==> src/rtl/uart_packet_ctrl.sv <==
// Packet-level responder for the UART ALU: parses host command packets into
// opcode + 32-bit operand beats, and serializes 32-bit results as 4 bytes MSB first.
module uart_packet_ctrl (
    input  logic        clk_i,
    input  logic        rst_i,
    input  logic [7:0]  rx_data_i,
    input  logic        rx_valid_i,
    output logic        rx_ready_o,
    output logic [7:0]  op_opcode_o,
    output logic [31:0] op_data_o,
    output logic        op_last_o,
    output logic        op_valid_o,
    input  logic        op_ready_i,
    input  logic [31:0] res_data_i,
    input  logic        res_valid_i,
    output logic        res_ready_o,
    output logic [7:0]  tx_data_o,
    output logic        tx_valid_o,
    input  logic        tx_ready_i,
    output logic        err_o
);
    typedef enum logic [2:0] {P_OPCODE, P_RSVD, P_LEN_LO, P_LEN_HI, P_DATA} pstate_t;
    typedef enum logic {S_IDLE, S_SEND} sstate_t;

    pstate_t     r_pstate;
    sstate_t     r_sstate;
    logic [7:0]  r_len_lo;
    logic [15:0] r_rem;
    logic [13:0] r_words_rem;
    logic [1:0]  r_tail;
    logic [1:0]  r_bcnt;
    logic [23:0] r_acc;
    logic [7:0]  r_opcode;
    logic [31:0] r_data;
    logic        r_last;
    logic        r_valid;
    logic        r_rx_ready;
    logic        r_err;
    logic [31:0] r_shift;
    logic [1:0]  r_cnt;
    logic        r_tx_valid;
    logic        r_res_ready;

    logic        w_rx_hs;
    logic        w_op_hs;
    logic [15:0] w_len;
    logic [15:0] w_body;

    assign w_rx_hs = rx_valid_i & r_rx_ready;
    assign w_op_hs = r_valid & op_ready_i;
    assign w_len   = {rx_data_i, r_len_lo};
    assign w_body  = w_len - 16'd4;

    // Packet parser; rx_ready is the registered complement of op_valid
    always_ff @(posedge clk_i) begin
        if (rst_i) begin
            r_pstate    <= P_OPCODE;
            r_len_lo    <= 8'd0;
            r_rem       <= 16'd0;
            r_words_rem <= 14'd0;
            r_tail      <= 2'd0;
            r_bcnt      <= 2'd0;
            r_acc       <= 24'd0;
            r_opcode    <= 8'd0;
            r_data      <= 32'd0;
            r_last      <= 1'b0;
            r_valid     <= 1'b0;
            r_rx_ready  <= 1'b1;
            r_err       <= 1'b0;
        end else begin
            r_err <= 1'b0;
            if (w_op_hs) begin
                r_valid    <= 1'b0;
                r_rx_ready <= 1'b1;
            end
            if (w_rx_hs) begin
                case (r_pstate)
                    P_OPCODE: begin
                        r_opcode <= rx_data_i;
                        r_pstate <= P_RSVD;
                    end
                    P_RSVD:   r_pstate <= P_LEN_LO;
                    P_LEN_LO: begin
                        r_len_lo <= rx_data_i;
                        r_pstate <= P_LEN_HI;
                    end
                    P_LEN_HI: begin
                        if (w_len <= 16'd4) begin
                            r_err    <= 1'b1;
                            r_pstate <= P_OPCODE;
                        end else begin
                            r_rem       <= w_body;
                            r_words_rem <= w_body[15:2];
                            r_tail      <= w_body[1:0];
                            r_bcnt      <= 2'd0;
                            r_pstate    <= P_DATA;
                        end
                    end
                    P_DATA: begin
                        r_acc <= {r_acc[15:0], rx_data_i};
                        r_rem <= r_rem - 16'd1;
                        // Full words first; trailing partial bytes are discarded
                        if (r_words_rem != 14'd0) begin
                            r_bcnt <= r_bcnt + 2'd1;
                            if (r_bcnt == 2'd3) begin
                                r_data      <= {r_acc, rx_data_i};
                                r_valid     <= 1'b1;
                                r_rx_ready  <= 1'b0;
                                r_last      <= (r_words_rem == 14'd1) && (r_tail == 2'd0);
                                r_words_rem <= r_words_rem - 14'd1;
                            end
                        end
                        if (r_rem == 16'd1) begin
                            r_pstate <= P_OPCODE;
                            if (r_tail != 2'd0) r_err <= 1'b1;
                        end
                    end
                    default:  r_pstate <= P_OPCODE;
                endcase
            end
        end
    end

    // Result serializer, MSB byte first
    always_ff @(posedge clk_i) begin
        if (rst_i) begin
            r_sstate    <= S_IDLE;
            r_shift     <= 32'd0;
            r_cnt       <= 2'd0;
            r_tx_valid  <= 1'b0;
            r_res_ready <= 1'b1;
        end else begin
            case (r_sstate)
                S_IDLE: begin
                    if (res_valid_i && r_res_ready) begin
                        r_shift     <= res_data_i;
                        r_cnt       <= 2'd0;
                        r_tx_valid  <= 1'b1;
                        r_res_ready <= 1'b0;
                        r_sstate    <= S_SEND;
                    end
                end
                S_SEND: begin
                    if (r_tx_valid && tx_ready_i) begin
                        r_shift <= {r_shift[23:0], 8'h00};
                        r_cnt   <= r_cnt + 2'd1;
                        if (r_cnt == 2'd3) begin
                            r_tx_valid  <= 1'b0;
                            r_res_ready <= 1'b1;
                            r_sstate    <= S_IDLE;
                        end
                    end
                end
                default: r_sstate <= S_IDLE;
            endcase
        end
    end

    assign rx_ready_o  = r_rx_ready;
    assign op_opcode_o = r_opcode;
    assign op_data_o   = r_data;
    assign op_last_o   = r_last;
    assign op_valid_o  = r_valid;
    assign res_ready_o = r_res_ready;
    assign tx_data_o   = r_shift[31:24];
    assign tx_valid_o  = r_tx_valid;
    assign err_o       = r_err;
endmodule

==> config.mk <==
export PLATFORM = ihp-sg13g2
export DESIGN_NAME = uart_packet_ctrl
export DESIGN_NICKNAME = d
export VERILOG_FILES = /design/src/rtl/uart_packet_ctrl.sv
export SDC_FILE = /design/constraint.sdc
export NUM_CORES = 1
export LEC_CHECK = 0
export BUFFER_PORTS_ARGS = -buffer_cell sg13g2_buf_4
export CAP_MARGIN = 20
export CELL_PAD_IN_SITES_DETAIL_PLACEMENT = 0
export CELL_PAD_IN_SITES_GLOBAL_PLACEMENT = 1
export CORE_UTILIZATION = 47
export CTS_CLUSTER_DIAMETER = 100
export CTS_CLUSTER_SIZE = 4
export DETAILED_ROUTE_END_ITERATION = 10
export GPL_ROUTABILITY_DRIVEN = 0
export PLACE_DENSITY_LB_ADDON = 0.1
export SYNTH_ARGS = -nofsm -noshare
export SYNTH_HDL_FRONTEND = slang
export SYNTH_SLANG_ARGS = --single-unit
==> constraint.sdc <==
create_clock -name clk_i -period 1.9 [get_ports clk_i]
set_clock_uncertainty 0.2 [all_clocks]
set_input_delay 0.095 -clock clk_i [delete_from_list [all_inputs] [get_ports clk_i]]
set_output_delay 0.095 -clock clk_i [all_outputs]
set_load 0.03 [all_outputs]
==> results of run 1 <==
per-stage QoR:
| step | instances | hold slack, ns |
|---|---|---|
| 3_5_place_dp | 1142 | 0.0843 |
| 2_1_floorplan | 1038 | 0.0135 |
| 3_3_place_gp | 1141 | 0.0795 |
| 5_1_grt | 1260 | 0.0981 |
| 4_1_cts | 1257 | 0.0885 |
| 6_report | 1260 | 0.0890 |
worst register-to-register path, stage by stage, from the launching register on:
cell           delay [ns]
dfrbpq_2             0.22
buf_2                0.12
buf_1                0.13
nand3b_1             0.13
dlygate4sd3_1        0.41
a21oi_1              0.07
dlygate4sd3_1        0.37
cells in the mapped netlist:
cell type and number:
nor2_2 2, nand3_1 15, nand3b_1 13, and4_1 1, buf_1 50, or3_1 1, buf_2 14, a221oi_1 2
buf_8 4, and2_1 13, nand4_1 5, xor2_1 3, tiehi 1, a21oi_1 123, nand2_2 1, a21oi_2 1
a22oi_1 6, mux2_1 26, nor3_2 2, o21ai_1 53, nand2_1 185, nor4_2 5, nor4_1 5, nor2b_1 14
dfrbpq_1 150, buf_4 16, and3_1 5, or4_1 3, nand2b_1 11, a21o_1 8, or2_2 1, or2_1 3
xnor2_1 6, inv_1 13, nor2_1 83, buf_16 1, nor3_1 44
metal layers:
metal   global-route usage (%)  up-vias  wire [um]
Metal4                       0        0        423
Metal1                       -     3676          -
Metal2                    22.9     3101      15800
Metal5                       0        -          0
Metal3                    13.8       87      12300
power by group through the flow:
stage | clock network, mW | registers (mW) | logic (mW)
detailed placement | 0 | 4.46 | 0.492
floorplan | 0 | 4.46 | 0.329
finish | 3.60 | 4.42 | 0.575
global route | 3.80 | 4.43 | 0.631
CTS | 3.64 | 4.42 | 0.567
global placement | 0 | 4.45 | 0.491
cell type report:
cell class / instances / area, um2 / share of cell area [%]
Clock buffer: 49 / 1500 / 7.92
Clock inverter: 10 / 54.4 / 0.286
Inverter: 13 / 70.8 / 0.372
Multi-Input combinational cell: 640 / 5860 / 30.8
Sequential cell: 150 / 7350 / 38.7
Tie cell: 150 / 1090 / 5.73
Timing Repair Buffer: 248 / 3070 / 16.2
sequential cells by signal (all words and copies together), names as in the netlist:
name / cells
res_ready_o: 1
r_shift: 32
op_opcode_o: 8
err_o: 1
rx_ready_o: 1
r_acc: 24
r_cnt: 2
r_bcnt: 2
r_sstate: 1
r_pstate: 3
r_words_rem: 14
op_last_o: 1
r_tail: 2
r_rem: 16
tx_valid_o: 1
op_data_o: 32
r_len_lo: 8
op_valid_o: 1
cells by family after synthesis:
| kind of cell | share of synthesized area (%) |
|---|---|
| AOI/OAI and AO/OA | 12.8 |
| xor gates and xnor gates | 0.924 |
| buffers and inverters | 6.59 |
| DFF | 52.0 |
| muxes | 3.34 |
| other | 0.0513 |
| and+or+nand+nor | 24.4 |
worst paths after layout:
kind	to	slack, ns	cells after the start
setup / recovery	r_shift[0]$_SDFFE_PP0P_	0.13	6
hold / removal	r_rem[7]$_SDFFE_PP0P_	0.09	2
setup reg to reg	r_shift[0]$_SDFFE_PP0P_	0.13	6
hold reg to reg	r_rem[7]$_SDFFE_PP0P_	0.09	2
timing repair:
action | CTS | global route
resized for setup | 0 | 4
hold buffers | 56 | 0
hold endpoints to repair | 101 | 0
setup buffers | 0 | 3
setup endpoints to repair | 0 | 6
==> impl_table.tex, run 1 <==
\begin{tabular}{lr}
\hline
Metric & Value \\
\hline
\multicolumn{2}{l}{\textbf{STA}} \\
Peak Freq & 566 MHz \\
RSZ-0062 raised after global routing & no \\
Setup tns final & 0 ns \\
Normalized max-slew margin & 84.0\% \\
Slew at the pin closest to its max-slew limit & 0.402 ns \\
Setup violations, final & 0 \\
Final Cycle Share & 92.9\% \\
Crit path setup slack, layout & 0.134 ns \\
Pins Over Slew Limit & 0 \\
Time the worst path needs with I/O delays and setup & 1.77 ns \\
Hold Violations, Final & 0 \\
Pins over their fanout limit & 1 \\
\multicolumn{2}{l}{\textbf{Logic synthesis}} \\
Syn Inst Count & 889 \\
Main area contributors after synthesis & dfrbpq\_1 52\%, nand2\_1 9.5\%, a21oi\_1 7.9\% \\
Mapped Avg Cell Area & 15.9 um2 \\
Largest area contributor in the netlist & dfrbpq\_1 \\
Sequential fraction of the synthesis area & 52.0\% \\
Mapped Area & 0.0141 mm2 \\
Area fraction of the dominant cell type after synthesis & 52.0\% \\
Flops \& latches, synth & 150 \\
Count of yosys warnings during synthesis & 1 \\
Number of unique standard cell types used by synthesis & 37 \\
\multicolumn{2}{l}{\textbf{Setup path}} \\
Delay of the slowest cell on the worst path & 0.41 ns \\
Worst Path Max Fanout & 7 \\
CP startpoint kind & flip-flop \\
Count of buffering cells on the critical path with inverters included & 4 \\
Chain of cells forming the critical path & buf\_2 > buf\_1 > nand3b\_1 > dlygate4sd3\_1 > a21oi\_1 > dlygate4sd3\_1 \\
Setup crit start & r\_sstate\$\_SDFF\_PP0\_ \\
Critical path class & reg2reg \\
Category of the worst setup path capture point & flip-flop \\
Crit-path most repeated cell & dlygate4sd3\_1 \\
Required time at the endpoint of the critical path & 1.95 ns \\
Dominant delay contributor by cell family on the critical path & buffers and inverters \\
Worst path slowest cell & dlygate4sd3\_1 \\
Reg-to-Reg Start & r\_sstate\$\_SDFF\_PP0\_ \\
Arrival @ worst endpoint & 1.82 ns \\
\multicolumn{2}{l}{\textbf{Floorplanning}} \\
Well tap count & 0 \\
Initial standard-cell utilization of the core & 48.1\% \\
Placeable core region & 0.0294 mm2 \\
Row Count & 45 \\
Vertical die dimension & 208 um \\
Count of pins on the block boundary & 100 \\
Die Outline Area & 0.0435 mm2 \\
Die width & 208 um \\
\multicolumn{2}{l}{\textbf{Pwr}} \\
Part of the total power dissipated in combinational logic & 6.7\% \\
Portion of total power attributed to the clock network & 41.9\% \\
Reported net switching power & 1.43 mW \\
Total Power & 8.60 mW \\
Static leakage & 781 nW \\
Power density over cell area & 453 mW/mm2 \\
Int Pwr & 7.17 mW \\
Switching part of the total & 16.6\% \\
Worst vdd ir & 4.76 mV \\
Sequential share of power & 51.4\% \\
\multicolumn{2}{l}{\textbf{Clock tree}} \\
Root Driver & buf\_8 \\
Clock sinks & 150 \\
Max clock buf depth & 3 \\
Number of H-tree levels & 5 \\
Source-to-sink clock delay at the later pin of the worst-skew pair & 0.37 ns \\
Total clock buffers created by CTS & 49 \\
TritonCTS clock tree & built \\
Clock transition at the registers of the reported paths & 0.03 ns \\
\multicolumn{2}{l}{\textbf{Worst hold path}} \\
Worst hold path type & reg2reg \\
Startpoint of the tightest hold check path & r\_rem[7]\$\_SDFFE\_PP0P\_ \\
\multicolumn{2}{l}{\textbf{Status}} \\
Violated checks & fanout limit \\
Run status & finished, violations left \\
\multicolumn{2}{l}{\textbf{Cells and area}} \\
Total non-filler cell area in the finished layout & 0.0190 mm2 \\
Antenna diode count & 0 \\
Fin util & 64.6\% \\
Number of filler cells placed in the layout & 1483 \\
Most frequent standard cell in the layout excluding fill and tap cells & nand2\_1 \\
Area added between synthesis and finish & 34.3\% \\
Highest-count cells in the layout ignoring fill and taps & 185 x nand2\_1, 150 x tiehi, 149 x dfrbpq\_1 \\
Fraction of final layout cells with drive strength greater than 1 & 14.0\% \\
Number of nets in the finished design & 1298 \\
\multicolumn{2}{l}{\textbf{Place}} \\
Hpwl dp & 21.6 mm \\
Count of port buffers added during placement & 99 \\
Setup slack after placement & 0.201 ns \\
Total cell area at the placement stage & 0.0165 mm2 \\
\multicolumn{2}{l}{\textbf{GRT}} \\
Overall overflow remaining after global route & 0 \\
Number of global-route vias before repair & 7030 \\
All-layer global routing usage & 8.93\% \\
Pin count of the biggest net entering global routing & 17 \\
Global-route wire length before repair & 45.1 mm \\
Initial antenna violation count & 0 \\
\multicolumn{2}{l}{\textbf{Route}} \\
Vias/cell & 5.45 \\
Number of vias after detailed routing & 6864 \\
Drt drc & 0 \\
Final Routed Wirelength & 28.5 mm \\
Initial DRC count & 314 \\
Average wire per standard cell & 22.6 um \\
Number of detailed-route iterations in the first pass & 6 \\
Number of nets with antenna violations after detailed routing & 0 \\
\multicolumn{2}{l}{\textbf{Flow run}} \\
Max-Cap Viols & 0 \\
\hline
\end{tabular}
Power figures use the tool's default switching activity.
==> run 2: changes to the inputs <==
==> config.mk (replaced) <==
export PLATFORM = ihp-sg13g2
export DESIGN_NAME = uart_packet_ctrl
export DESIGN_NICKNAME = d
export VERILOG_FILES = /design/src/rtl/uart_packet_ctrl.sv
export SDC_FILE = /design/constraint.sdc
export NUM_CORES = 1
export LEC_CHECK = 0
export BUFFER_PORTS_ARGS = -buffer_cell sg13g2_buf_4
export CAP_MARGIN = 20
export CORE_ASPECT_RATIO = 1.1
export CORE_UTILIZATION = 43
export CTS_CLUSTER_DIAMETER = 100
export CTS_CLUSTER_SIZE = 4
export DETAILED_ROUTE_END_ITERATION = 10
export GPL_ROUTABILITY_DRIVEN = 0
export SYNTH_ARGS = -nofsm -noshare
export SYNTH_HDL_FRONTEND = slang
export SYNTH_SLANG_ARGS = --single-unit
==> run 2 against run 1 <==
Compared with the run above:
- the run still ends with fanout limit unresolved
- global-route usage shrank 0.57 points
- wire length rose by 1.0%
- design area down 1.6%
- clock power is essentially flat
- total power increased by 0.10%
- maximum frequency fell by 0.22%
- combinational power down 3%
- first-iteration DRC count is 12% lower
- critical endpoint is now r_words_rem[12]$_SDFFE_PP0P_
==> impl_table.tex, run 2 (synthesized netlist as in run 1, its figures left out) <==
\begin{tabular}{lr}
\hline
Metric & Value \\
\hline
\multicolumn{2}{l}{\textbf{STA}} \\
Final Cycle Share & 93.1\% (+0.20 points) \\
Time the worst path needs with I/O delays and setup & 1.77 ns (+0.00381 ns) \\
Peak Freq & 565 MHz (-0.22\%) \\
Slew at the pin closest to its max-slew limit & 0.363 ns (-0.0389 ns) \\
RSZ-0062 raised after global routing & no \\
Pins over their fanout limit & 1 (unchanged) \\
Hold Violations, Final & 0 (unchanged) \\
Setup tns final & 0 ns (unchanged) \\
Setup violations, final & 0 (unchanged) \\
Normalized max-slew margin & 85.5\% (+1.6 points) \\
Pins Over Slew Limit & 0 (unchanged) \\
\multicolumn{2}{l}{\textbf{GRT}} \\
All-layer global routing usage & 8.36\% (-0.57 points) \\
Pin count of the biggest net entering global routing & 17 (unchanged) \\
Global-route wire length before repair & 45.9 mm (+1.7\%) \\
Overall overflow remaining after global route & 0 (unchanged) \\
Number of global-route vias before repair & 7143 (+1.6\%) \\
Initial antenna violation count & 0 (unchanged) \\
\multicolumn{2}{l}{\textbf{Floorplanning}} \\
Count of pins on the block boundary & 100 (unchanged) \\
Die width & 208 um (-0.26\%) \\
Initial standard-cell utilization of the core & 44.3\% (-3.8 points) \\
Vertical die dimension & 225 um (+8.0\%) \\
Row Count & 49 (+8.9\%) \\
Well tap count & 0 (unchanged) \\
Placeable core region & 0.0319 mm2 (+8.6\%) \\
Die Outline Area & 0.0468 mm2 (+7.7\%) \\
\multicolumn{2}{l}{\textbf{Setup path}} \\
Dominant delay contributor by cell family on the critical path & compound AO/OA/AOI/OAI gates \\
Count of buffering cells on the critical path with inverters included & 2 (-2) \\
CP startpoint kind & flip-flop \\
Crit-path most repeated cell & buf\_1 \\
Delay of the slowest cell on the worst path & 0.26 ns (-0.15 ns) \\
Arrival @ worst endpoint & 1.81 ns (about the same) \\
Chain of cells forming the critical path & nor2\_2 > nand2\_2 > a221oi\_1 > buf\_1 > buf\_1 > o21ai\_1 > nand2b\_1 > a21oi\_1 \\
Critical path class & reg2reg \\
Worst Path Max Fanout & 8 (+1) \\
Category of the worst setup path capture point & flip-flop \\
Worst path slowest cell & a221oi\_1 \\
Required time at the endpoint of the critical path & 1.94 ns (about the same) \\
Slack of the worst reg-to-reg path & 0.13 ns (about the same) \\
\multicolumn{2}{l}{\textbf{Clock tree}} \\
Clock transition at the registers of the reported paths & 0.03 ns (about the same) \\
Max clock buf depth & 3 (unchanged) \\
Gates resized, CTS repair & 0 (unchanged) \\
Post-CTS setup buffer count & 0 (unchanged) \\
Clock sinks & 150 (unchanged) \\
Number of H-tree levels & 5 (unchanged) \\
Root Driver & buf\_8 \\
TritonCTS clock tree & built \\
Source-to-sink clock delay at the later pin of the worst-skew pair & 0.37 ns (about the same) \\
Total clock buffers created by CTS & 49 (unchanged) \\
Hold buffers post-CTS & 45 (-20\%) \\
\multicolumn{2}{l}{\textbf{Route}} \\
Number of nets with antenna violations after detailed routing & 0 (unchanged) \\
Vias/cell & 5.46 (+0.23\%) \\
Average wire per standard cell & 23.3 um (+3.0\%) \\
Drt drc & 0 (unchanged) \\
Initial DRC count & 275 (-12\%) \\
Number of detailed-route iterations in the first pass & 4 (-2) \\
Number of vias after detailed routing & 6749 (-1.7\%) \\
Final Routed Wirelength & 28.8 mm (+1.0\%) \\
\multicolumn{2}{l}{\textbf{Place}} \\
Hpwl dp & 21.5 mm (-0.63\%) \\
Post-placement cell count & 1132 (-0.88\%) \\
Count of port buffers added during placement & 99 (unchanged) \\
\multicolumn{2}{l}{\textbf{Pwr}} \\
Worst vdd ir & 8.13 mV (+71\%) \\
Power density over cell area & 460 mW/mm2 (+1.7\%) \\
Static leakage & 946 nW (+21\%) \\
\multicolumn{2}{l}{\textbf{Cells and area}} \\
Area added between synthesis and finish & 32.2\% \\
Most frequent standard cell in the layout excluding fill and tap cells & nand2\_1 \\
Fraction of final layout cells with drive strength greater than 1 & 13.3\% (-0.78 points) \\
Post-Layout Cell Count & 1236 (-1.9\%) \\
Antenna diode count & 0 (unchanged) \\
Number of nets in the finished design & 1274 (-1.8\%) \\
Highest-count cells in the layout ignoring fill and taps & 185 x nand2\_1, 150 x dfrbpq\_1, 150 x tiehi \\
\multicolumn{2}{l}{\textbf{Worst hold path}} \\
Worst hold path type & reg2reg \\
\multicolumn{2}{l}{\textbf{Flow run}} \\
Max-Cap Viols & 0 (unchanged) \\
\multicolumn{2}{l}{\textbf{Status}} \\
Run status & finished, violations left \\
Violated checks & fanout limit \\
\hline
\end{tabular}
## run 2: cell types whose count changed in the layout (fill, tap and decap cells not counted), sizes merged
cell         before  now
buf             241  228
dlygate4sd3      56   45
## run 2: per-layer routing
metal | share of wire [%] | up-vias | wire length [um] | track usage (%)
Metal3 | 42 | 94 | 12000 | 12.9
Metal5 | 0 | - | 0 | 0
Metal4 | 1.8 | 0 | 521 | 0.0830
Metal2 | 57 | 3030 | 16300 | 21.2
Metal1 | - | 3625 | - | -
## run 2: area by class of cell
cell class                 instances  area [um2]
multi-input combinational        640        5860
sequential                       150        7350
fill                            1716       13200
clock buffer                      49        1500
tie                              150        1090
clock inverter                    10        54.4
timing repair buffer             224        2780
inverter                          13        70.8
## run 2: final timing paths
path,startpoint,to,cells past startpoint
setup reg to reg,r_pstate[0]$_SDFFE_PP0P_,r_words_rem[12]$_SDFFE_PP0P_,8
setup / recovery,r_pstate[0]$_SDFFE_PP0P_,r_words_rem[12]$_SDFFE_PP0P_,8
hold / removal,r_shift[4]$_SDFFE_PP0P_,r_shift[4]$_SDFFE_PP0P_,2
hold reg to reg,r_shift[4]$_SDFFE_PP0P_,r_shift[4]$_SDFFE_PP0P_,2
## run 2: worst register-to-register path, stage delays in order (launching register included)
cell	delay [ns]
dfrbpq_1	0.24
nor2_2	0.12
nand2_2	0.14
a221oi_1	0.26
buf_1	0.21
buf_1	0.19
o21ai_1	0.10
nand2b_1	0.10
a21oi_1	0.07
## run 2: metrics by stage
stage	setup slack [ns]	hold slack, ns	util, %	power [mW]	instance area (um2)
finish	0.130	0.0936	58.6	8.61	18700
global route	0.00736	0.0758	58.6	8.86	18700
CTS	0.165	0.0719	58.6	8.65	18700
detailed placement	0.183	0.0758	51.4	4.95	16400
global placement	0.178	0.0657	51.4	4.94	16400
floorplan	0.451	0.0135	-	4.78	15200
## run 2: power breakdown
| part | internal (mW) | switching (mW) |
|---|---|---|
| sequential | 4.39 | 0.0358 |
| combinational | 0.255 | 0.300 |
| clock | 2.51 | 1.12 |
| total | 7.15 | 1.46 |
==> run 3: changes to the inputs <==
--- a/config.mk
+++ b/config.mk
@@ -13,6 +13,7 @@
 export CTS_CLUSTER_SIZE = 4
 export DETAILED_ROUTE_END_ITERATION = 10
 export GPL_ROUTABILITY_DRIVEN = 0
+export MAX_ROUTING_LAYER = Metal4
 export SYNTH_ARGS = -nofsm -noshare
 export SYNTH_HDL_FRONTEND = slang
 export SYNTH_SLANG_ARGS = --single-unit
==> run 3 against run 2 <==
Compared with the run above:
- the flow still finishes with violations (fanout limit)
- final cell count stayed put
- total power hardly changed
- wire length is 0.16% lower
- worst hold slack worse by 0.011 ns
- sequential cell count stayed put
- via count is 0.13% lower
- die area stayed put
- critical endpoint unchanged
- largest power group unchanged
- highest routed layer unchanged
==> impl_table.tex, run 3 (synthesized netlist as in run 1, its figures left out) <==
\begin{tabular}{lr}
\hline
Metric & Value \\
\hline
\multicolumn{2}{l}{\textbf{Status}} \\
Run status & finished, violations left \\
Violated checks & fanout limit \\
\multicolumn{2}{l}{\textbf{Floorplanning}} \\
Well tap count & 0 (unchanged) \\
Die width & 208 um (unchanged) \\
Row Count & 49 (unchanged) \\
Count of pins on the block boundary & 100 (unchanged) \\
Vertical die dimension & 225 um (unchanged) \\
Placeable core region & 0.0319 mm2 (unchanged) \\
Initial standard-cell utilization of the core & 44.3\% (unchanged) \\
Die Outline Area & 0.0468 mm2 (unchanged) \\
\multicolumn{2}{l}{\textbf{Route}} \\
Drt drc & 0 (unchanged) \\
Routed length on Metal4 & 689 um (+32\%) \\
Sum of routed wire segments on Metal2 & 16.1 mm (-1.3\%) \\
Average wire per standard cell & 23.3 um (-0.16\%) \\
Vias/cell & 5.45 (-0.13\%) \\
Initial DRC count & 317 (+15\%) \\
Number of detailed-route iterations in the first pass & 4 (unchanged) \\
Number of nets with antenna violations after detailed routing & 0 (unchanged) \\
Total Metal3 wirelength after detailed routing & 12.0 mm (about the same) \\
Number of vias after detailed routing & 6740 (-0.13\%) \\
Final Routed Wirelength & 28.8 mm (-0.16\%) \\
\multicolumn{2}{l}{\textbf{STA}} \\
Final Cycle Share & 92.6\% (-0.55 points) \\
Peak Freq & 568 MHz (+0.60\%) \\
Time the worst path needs with I/O delays and setup & 1.76 ns (-0.0105 ns) \\
Setup violations, final & 0 (unchanged) \\
Normalized max-slew margin & 85.5\% (about the same) \\
RSZ-0062 raised after global routing & no \\
Pins Over Slew Limit & 0 (unchanged) \\
Pins over their fanout limit & 1 (unchanged) \\
Setup tns final & 0 ns (unchanged) \\
Hold Violations, Final & 0 (unchanged) \\
Slew at the pin closest to its max-slew limit & 0.362 ns (-0.000731 ns) \\
\multicolumn{2}{l}{\textbf{Cells and area}} \\
Antenna diode count & 0 (unchanged) \\
Most frequent standard cell in the layout excluding fill and tap cells & nand2\_1 \\
Number of filler cells placed in the layout & 1716 (unchanged) \\
Area added between synthesis and finish & 32.2\% (unchanged) \\
Highest-count cells in the layout ignoring fill and taps & 185 x nand2\_1, 150 x dfrbpq\_1, 150 x tiehi \\
Number of nets in the finished design & 1274 (unchanged) \\
Fraction of final layout cells with drive strength greater than 1 & 13.3\% (unchanged) \\
\multicolumn{2}{l}{\textbf{Clock tree}} \\
TritonCTS clock tree & built \\
Post-CTS setup buffer count & 0 (unchanged) \\
Root Driver & buf\_8 \\
Gates resized, CTS repair & 0 (unchanged) \\
Clock transition at the registers of the reported paths & 0.03 ns (about the same) \\
Source-to-sink clock delay at the later pin of the worst-skew pair & 0.37 ns (about the same) \\
Total clock buffers created by CTS & 49 (unchanged) \\
Max clock buf depth & 3 (unchanged) \\
Number of H-tree levels & 5 (unchanged) \\
Clock sinks & 150 (unchanged) \\
\multicolumn{2}{l}{\textbf{Worst hold path}} \\
Startpoint of the tightest hold check path & rst\_i \\
End point of the worst hold path & r\_rem[14]\$\_SDFFE\_PP0P\_ \\
Worst hold path type & in2reg \\
Worst hold path cell count & 3 (+1) \\
\multicolumn{2}{l}{\textbf{Flow run}} \\
Max-Cap Viols & 0 (unchanged) \\
\multicolumn{2}{l}{\textbf{GRT}} \\
Number of global-route vias before repair & 7194 (+0.71\%) \\
Pin count of the biggest net entering global routing & 17 (unchanged) \\
Global-route wire length before repair & 45.9 mm (+0.11\%) \\
All-layer global routing usage & 11.5\% (+3.1 points) \\
Overall overflow remaining after global route & 0 (unchanged) \\
Initial antenna violation count & 0 (unchanged) \\
\multicolumn{2}{l}{\textbf{Setup path}} \\
Arrival @ worst endpoint & 1.80 ns (about the same) \\
Worst Path Max Fanout & 8 (unchanged) \\
Required time at the endpoint of the critical path & 1.94 ns (about the same) \\
Critical path class & reg2reg \\
Worst r2r path cells & 8 (unchanged) \\
CP startpoint kind & flip-flop \\
Slack of the worst reg-to-reg path & 0.14 ns (about the same) \\
Crit Reg-Reg Endpoint & r\_words\_rem[12]\$\_SDFFE\_PP0P\_ \\
Reg-to-Reg Start & r\_pstate[0]\$\_SDFFE\_PP0P\_ \\
Category of the worst setup path capture point & flip-flop \\
\multicolumn{2}{l}{\textbf{Place}} \\
Count of port buffers added during placement & 99 (unchanged) \\
Hpwl dp & 21.5 mm (unchanged) \\
\multicolumn{2}{l}{\textbf{Pwr}} \\
Power density over cell area & 460 mW/mm2 (about the same) \\
Total Power & 8.61 mW (about the same) \\
Static leakage & 946 nW (unchanged) \\
Worst vdd ir & 8.08 mV (-0.60\%) \\
\hline
\end{tabular}
[run 3: cell counts in the layout (fill, tap and decap cells not counted)]
No cell type changed its count.
[run 3: final cells by class]
class	count	area, um2	share of cell area (%)
flip-flops and latches	150	7350	39.3
multi-input cells	640	5860	31.3
repair buffers	224	2780	14.9
clock buffers	49	1500	8.04
tie cells	150	1090	5.82
inverters	13	70.8	0.378
clock inverters	10	54.4	0.291
[run 3: metal layers]
| metal | share of wire, % | global-route usage [%] | vias to the layer above |
|---|---|---|---|
| Metal2 | 56 | 21.1 | 3038 |
| Metal3 | 42 | 12.9 | 76 |
| Metal5 | 0 | - | - |
| Metal1 | - | - | 3626 |
| Metal4 | 2.4 | 0.175 | 0 |
[run 3: worst max-delay path by stage]
stage,start,to,slack (ns),cells past startpoint
6_report,r_pstate[0]$_SDFFE_PP0P_,r_words_rem[12]$_SDFFE_PP0P_,0.14,8
5_1_grt,r_pstate[0]$_SDFFE_PP0P_,r_words_rem[12]$_SDFFE_PP0P_,0.01,8
4_1_cts,r_pstate[0]$_SDFFE_PP0P_,r_words_rem[12]$_SDFFE_PP0P_,0.17,8
3_5_place_dp,r_pstate[0]$_SDFFE_PP0P_,r_words_rem[12]$_SDFFE_PP0P_,0.18,8
3_3_place_gp,r_pstate[0]$_SDFFE_PP0P_,r_words_rem[5]$_SDFFE_PP0P_,0.18,7
2_1_floorplan,r_pstate[0]$_SDFFE_PP0P_,r_words_rem[9]$_SDFFE_PP0P_,0.45,10
[run 3: timing repair]
item / 4_1_cts / 5_1_grt
setup endpoints to repair: 0 / 0
hold buffers: 45 / 0
endpoints found under the hold margin: 97 / 0
[run 3: power by group]
part           switching [mW]  internal (mW)
sequential             0.0360           4.39
clock                    1.12           2.51
combinational           0.299          0.255
total                    1.46           7.15
[run 3: per-stage QoR]
stage | std cells | util (%) | worst slack, ns | hold slack [ns] | area (um2)
after floorplan | 1038 | - | 0.451 | 0.0135 | 15200
after global placement | 1132 | 51.4 | 0.178 | 0.0657 | 16400
after detailed placement | 1132 | 51.4 | 0.183 | 0.0758 | 16400
after CTS | 1236 | 58.6 | 0.165 | 0.0719 | 18700
after global routing | 1236 | 58.6 | 0.0128 | 0.0750 | 18700
final | 1236 | 58.6 | 0.141 | 0.0825 | 18700
[run 3: worst max-delay path: stages, from the launching register on]
cell and delay (ns):
dfrbpq_1 0.24, nor2_2 0.12, nand2_2 0.14, a221oi_1 0.25, buf_1 0.21, buf_1 0.19
o21ai_1 0.11, nand2b_1 0.11, a21oi_1 0.07
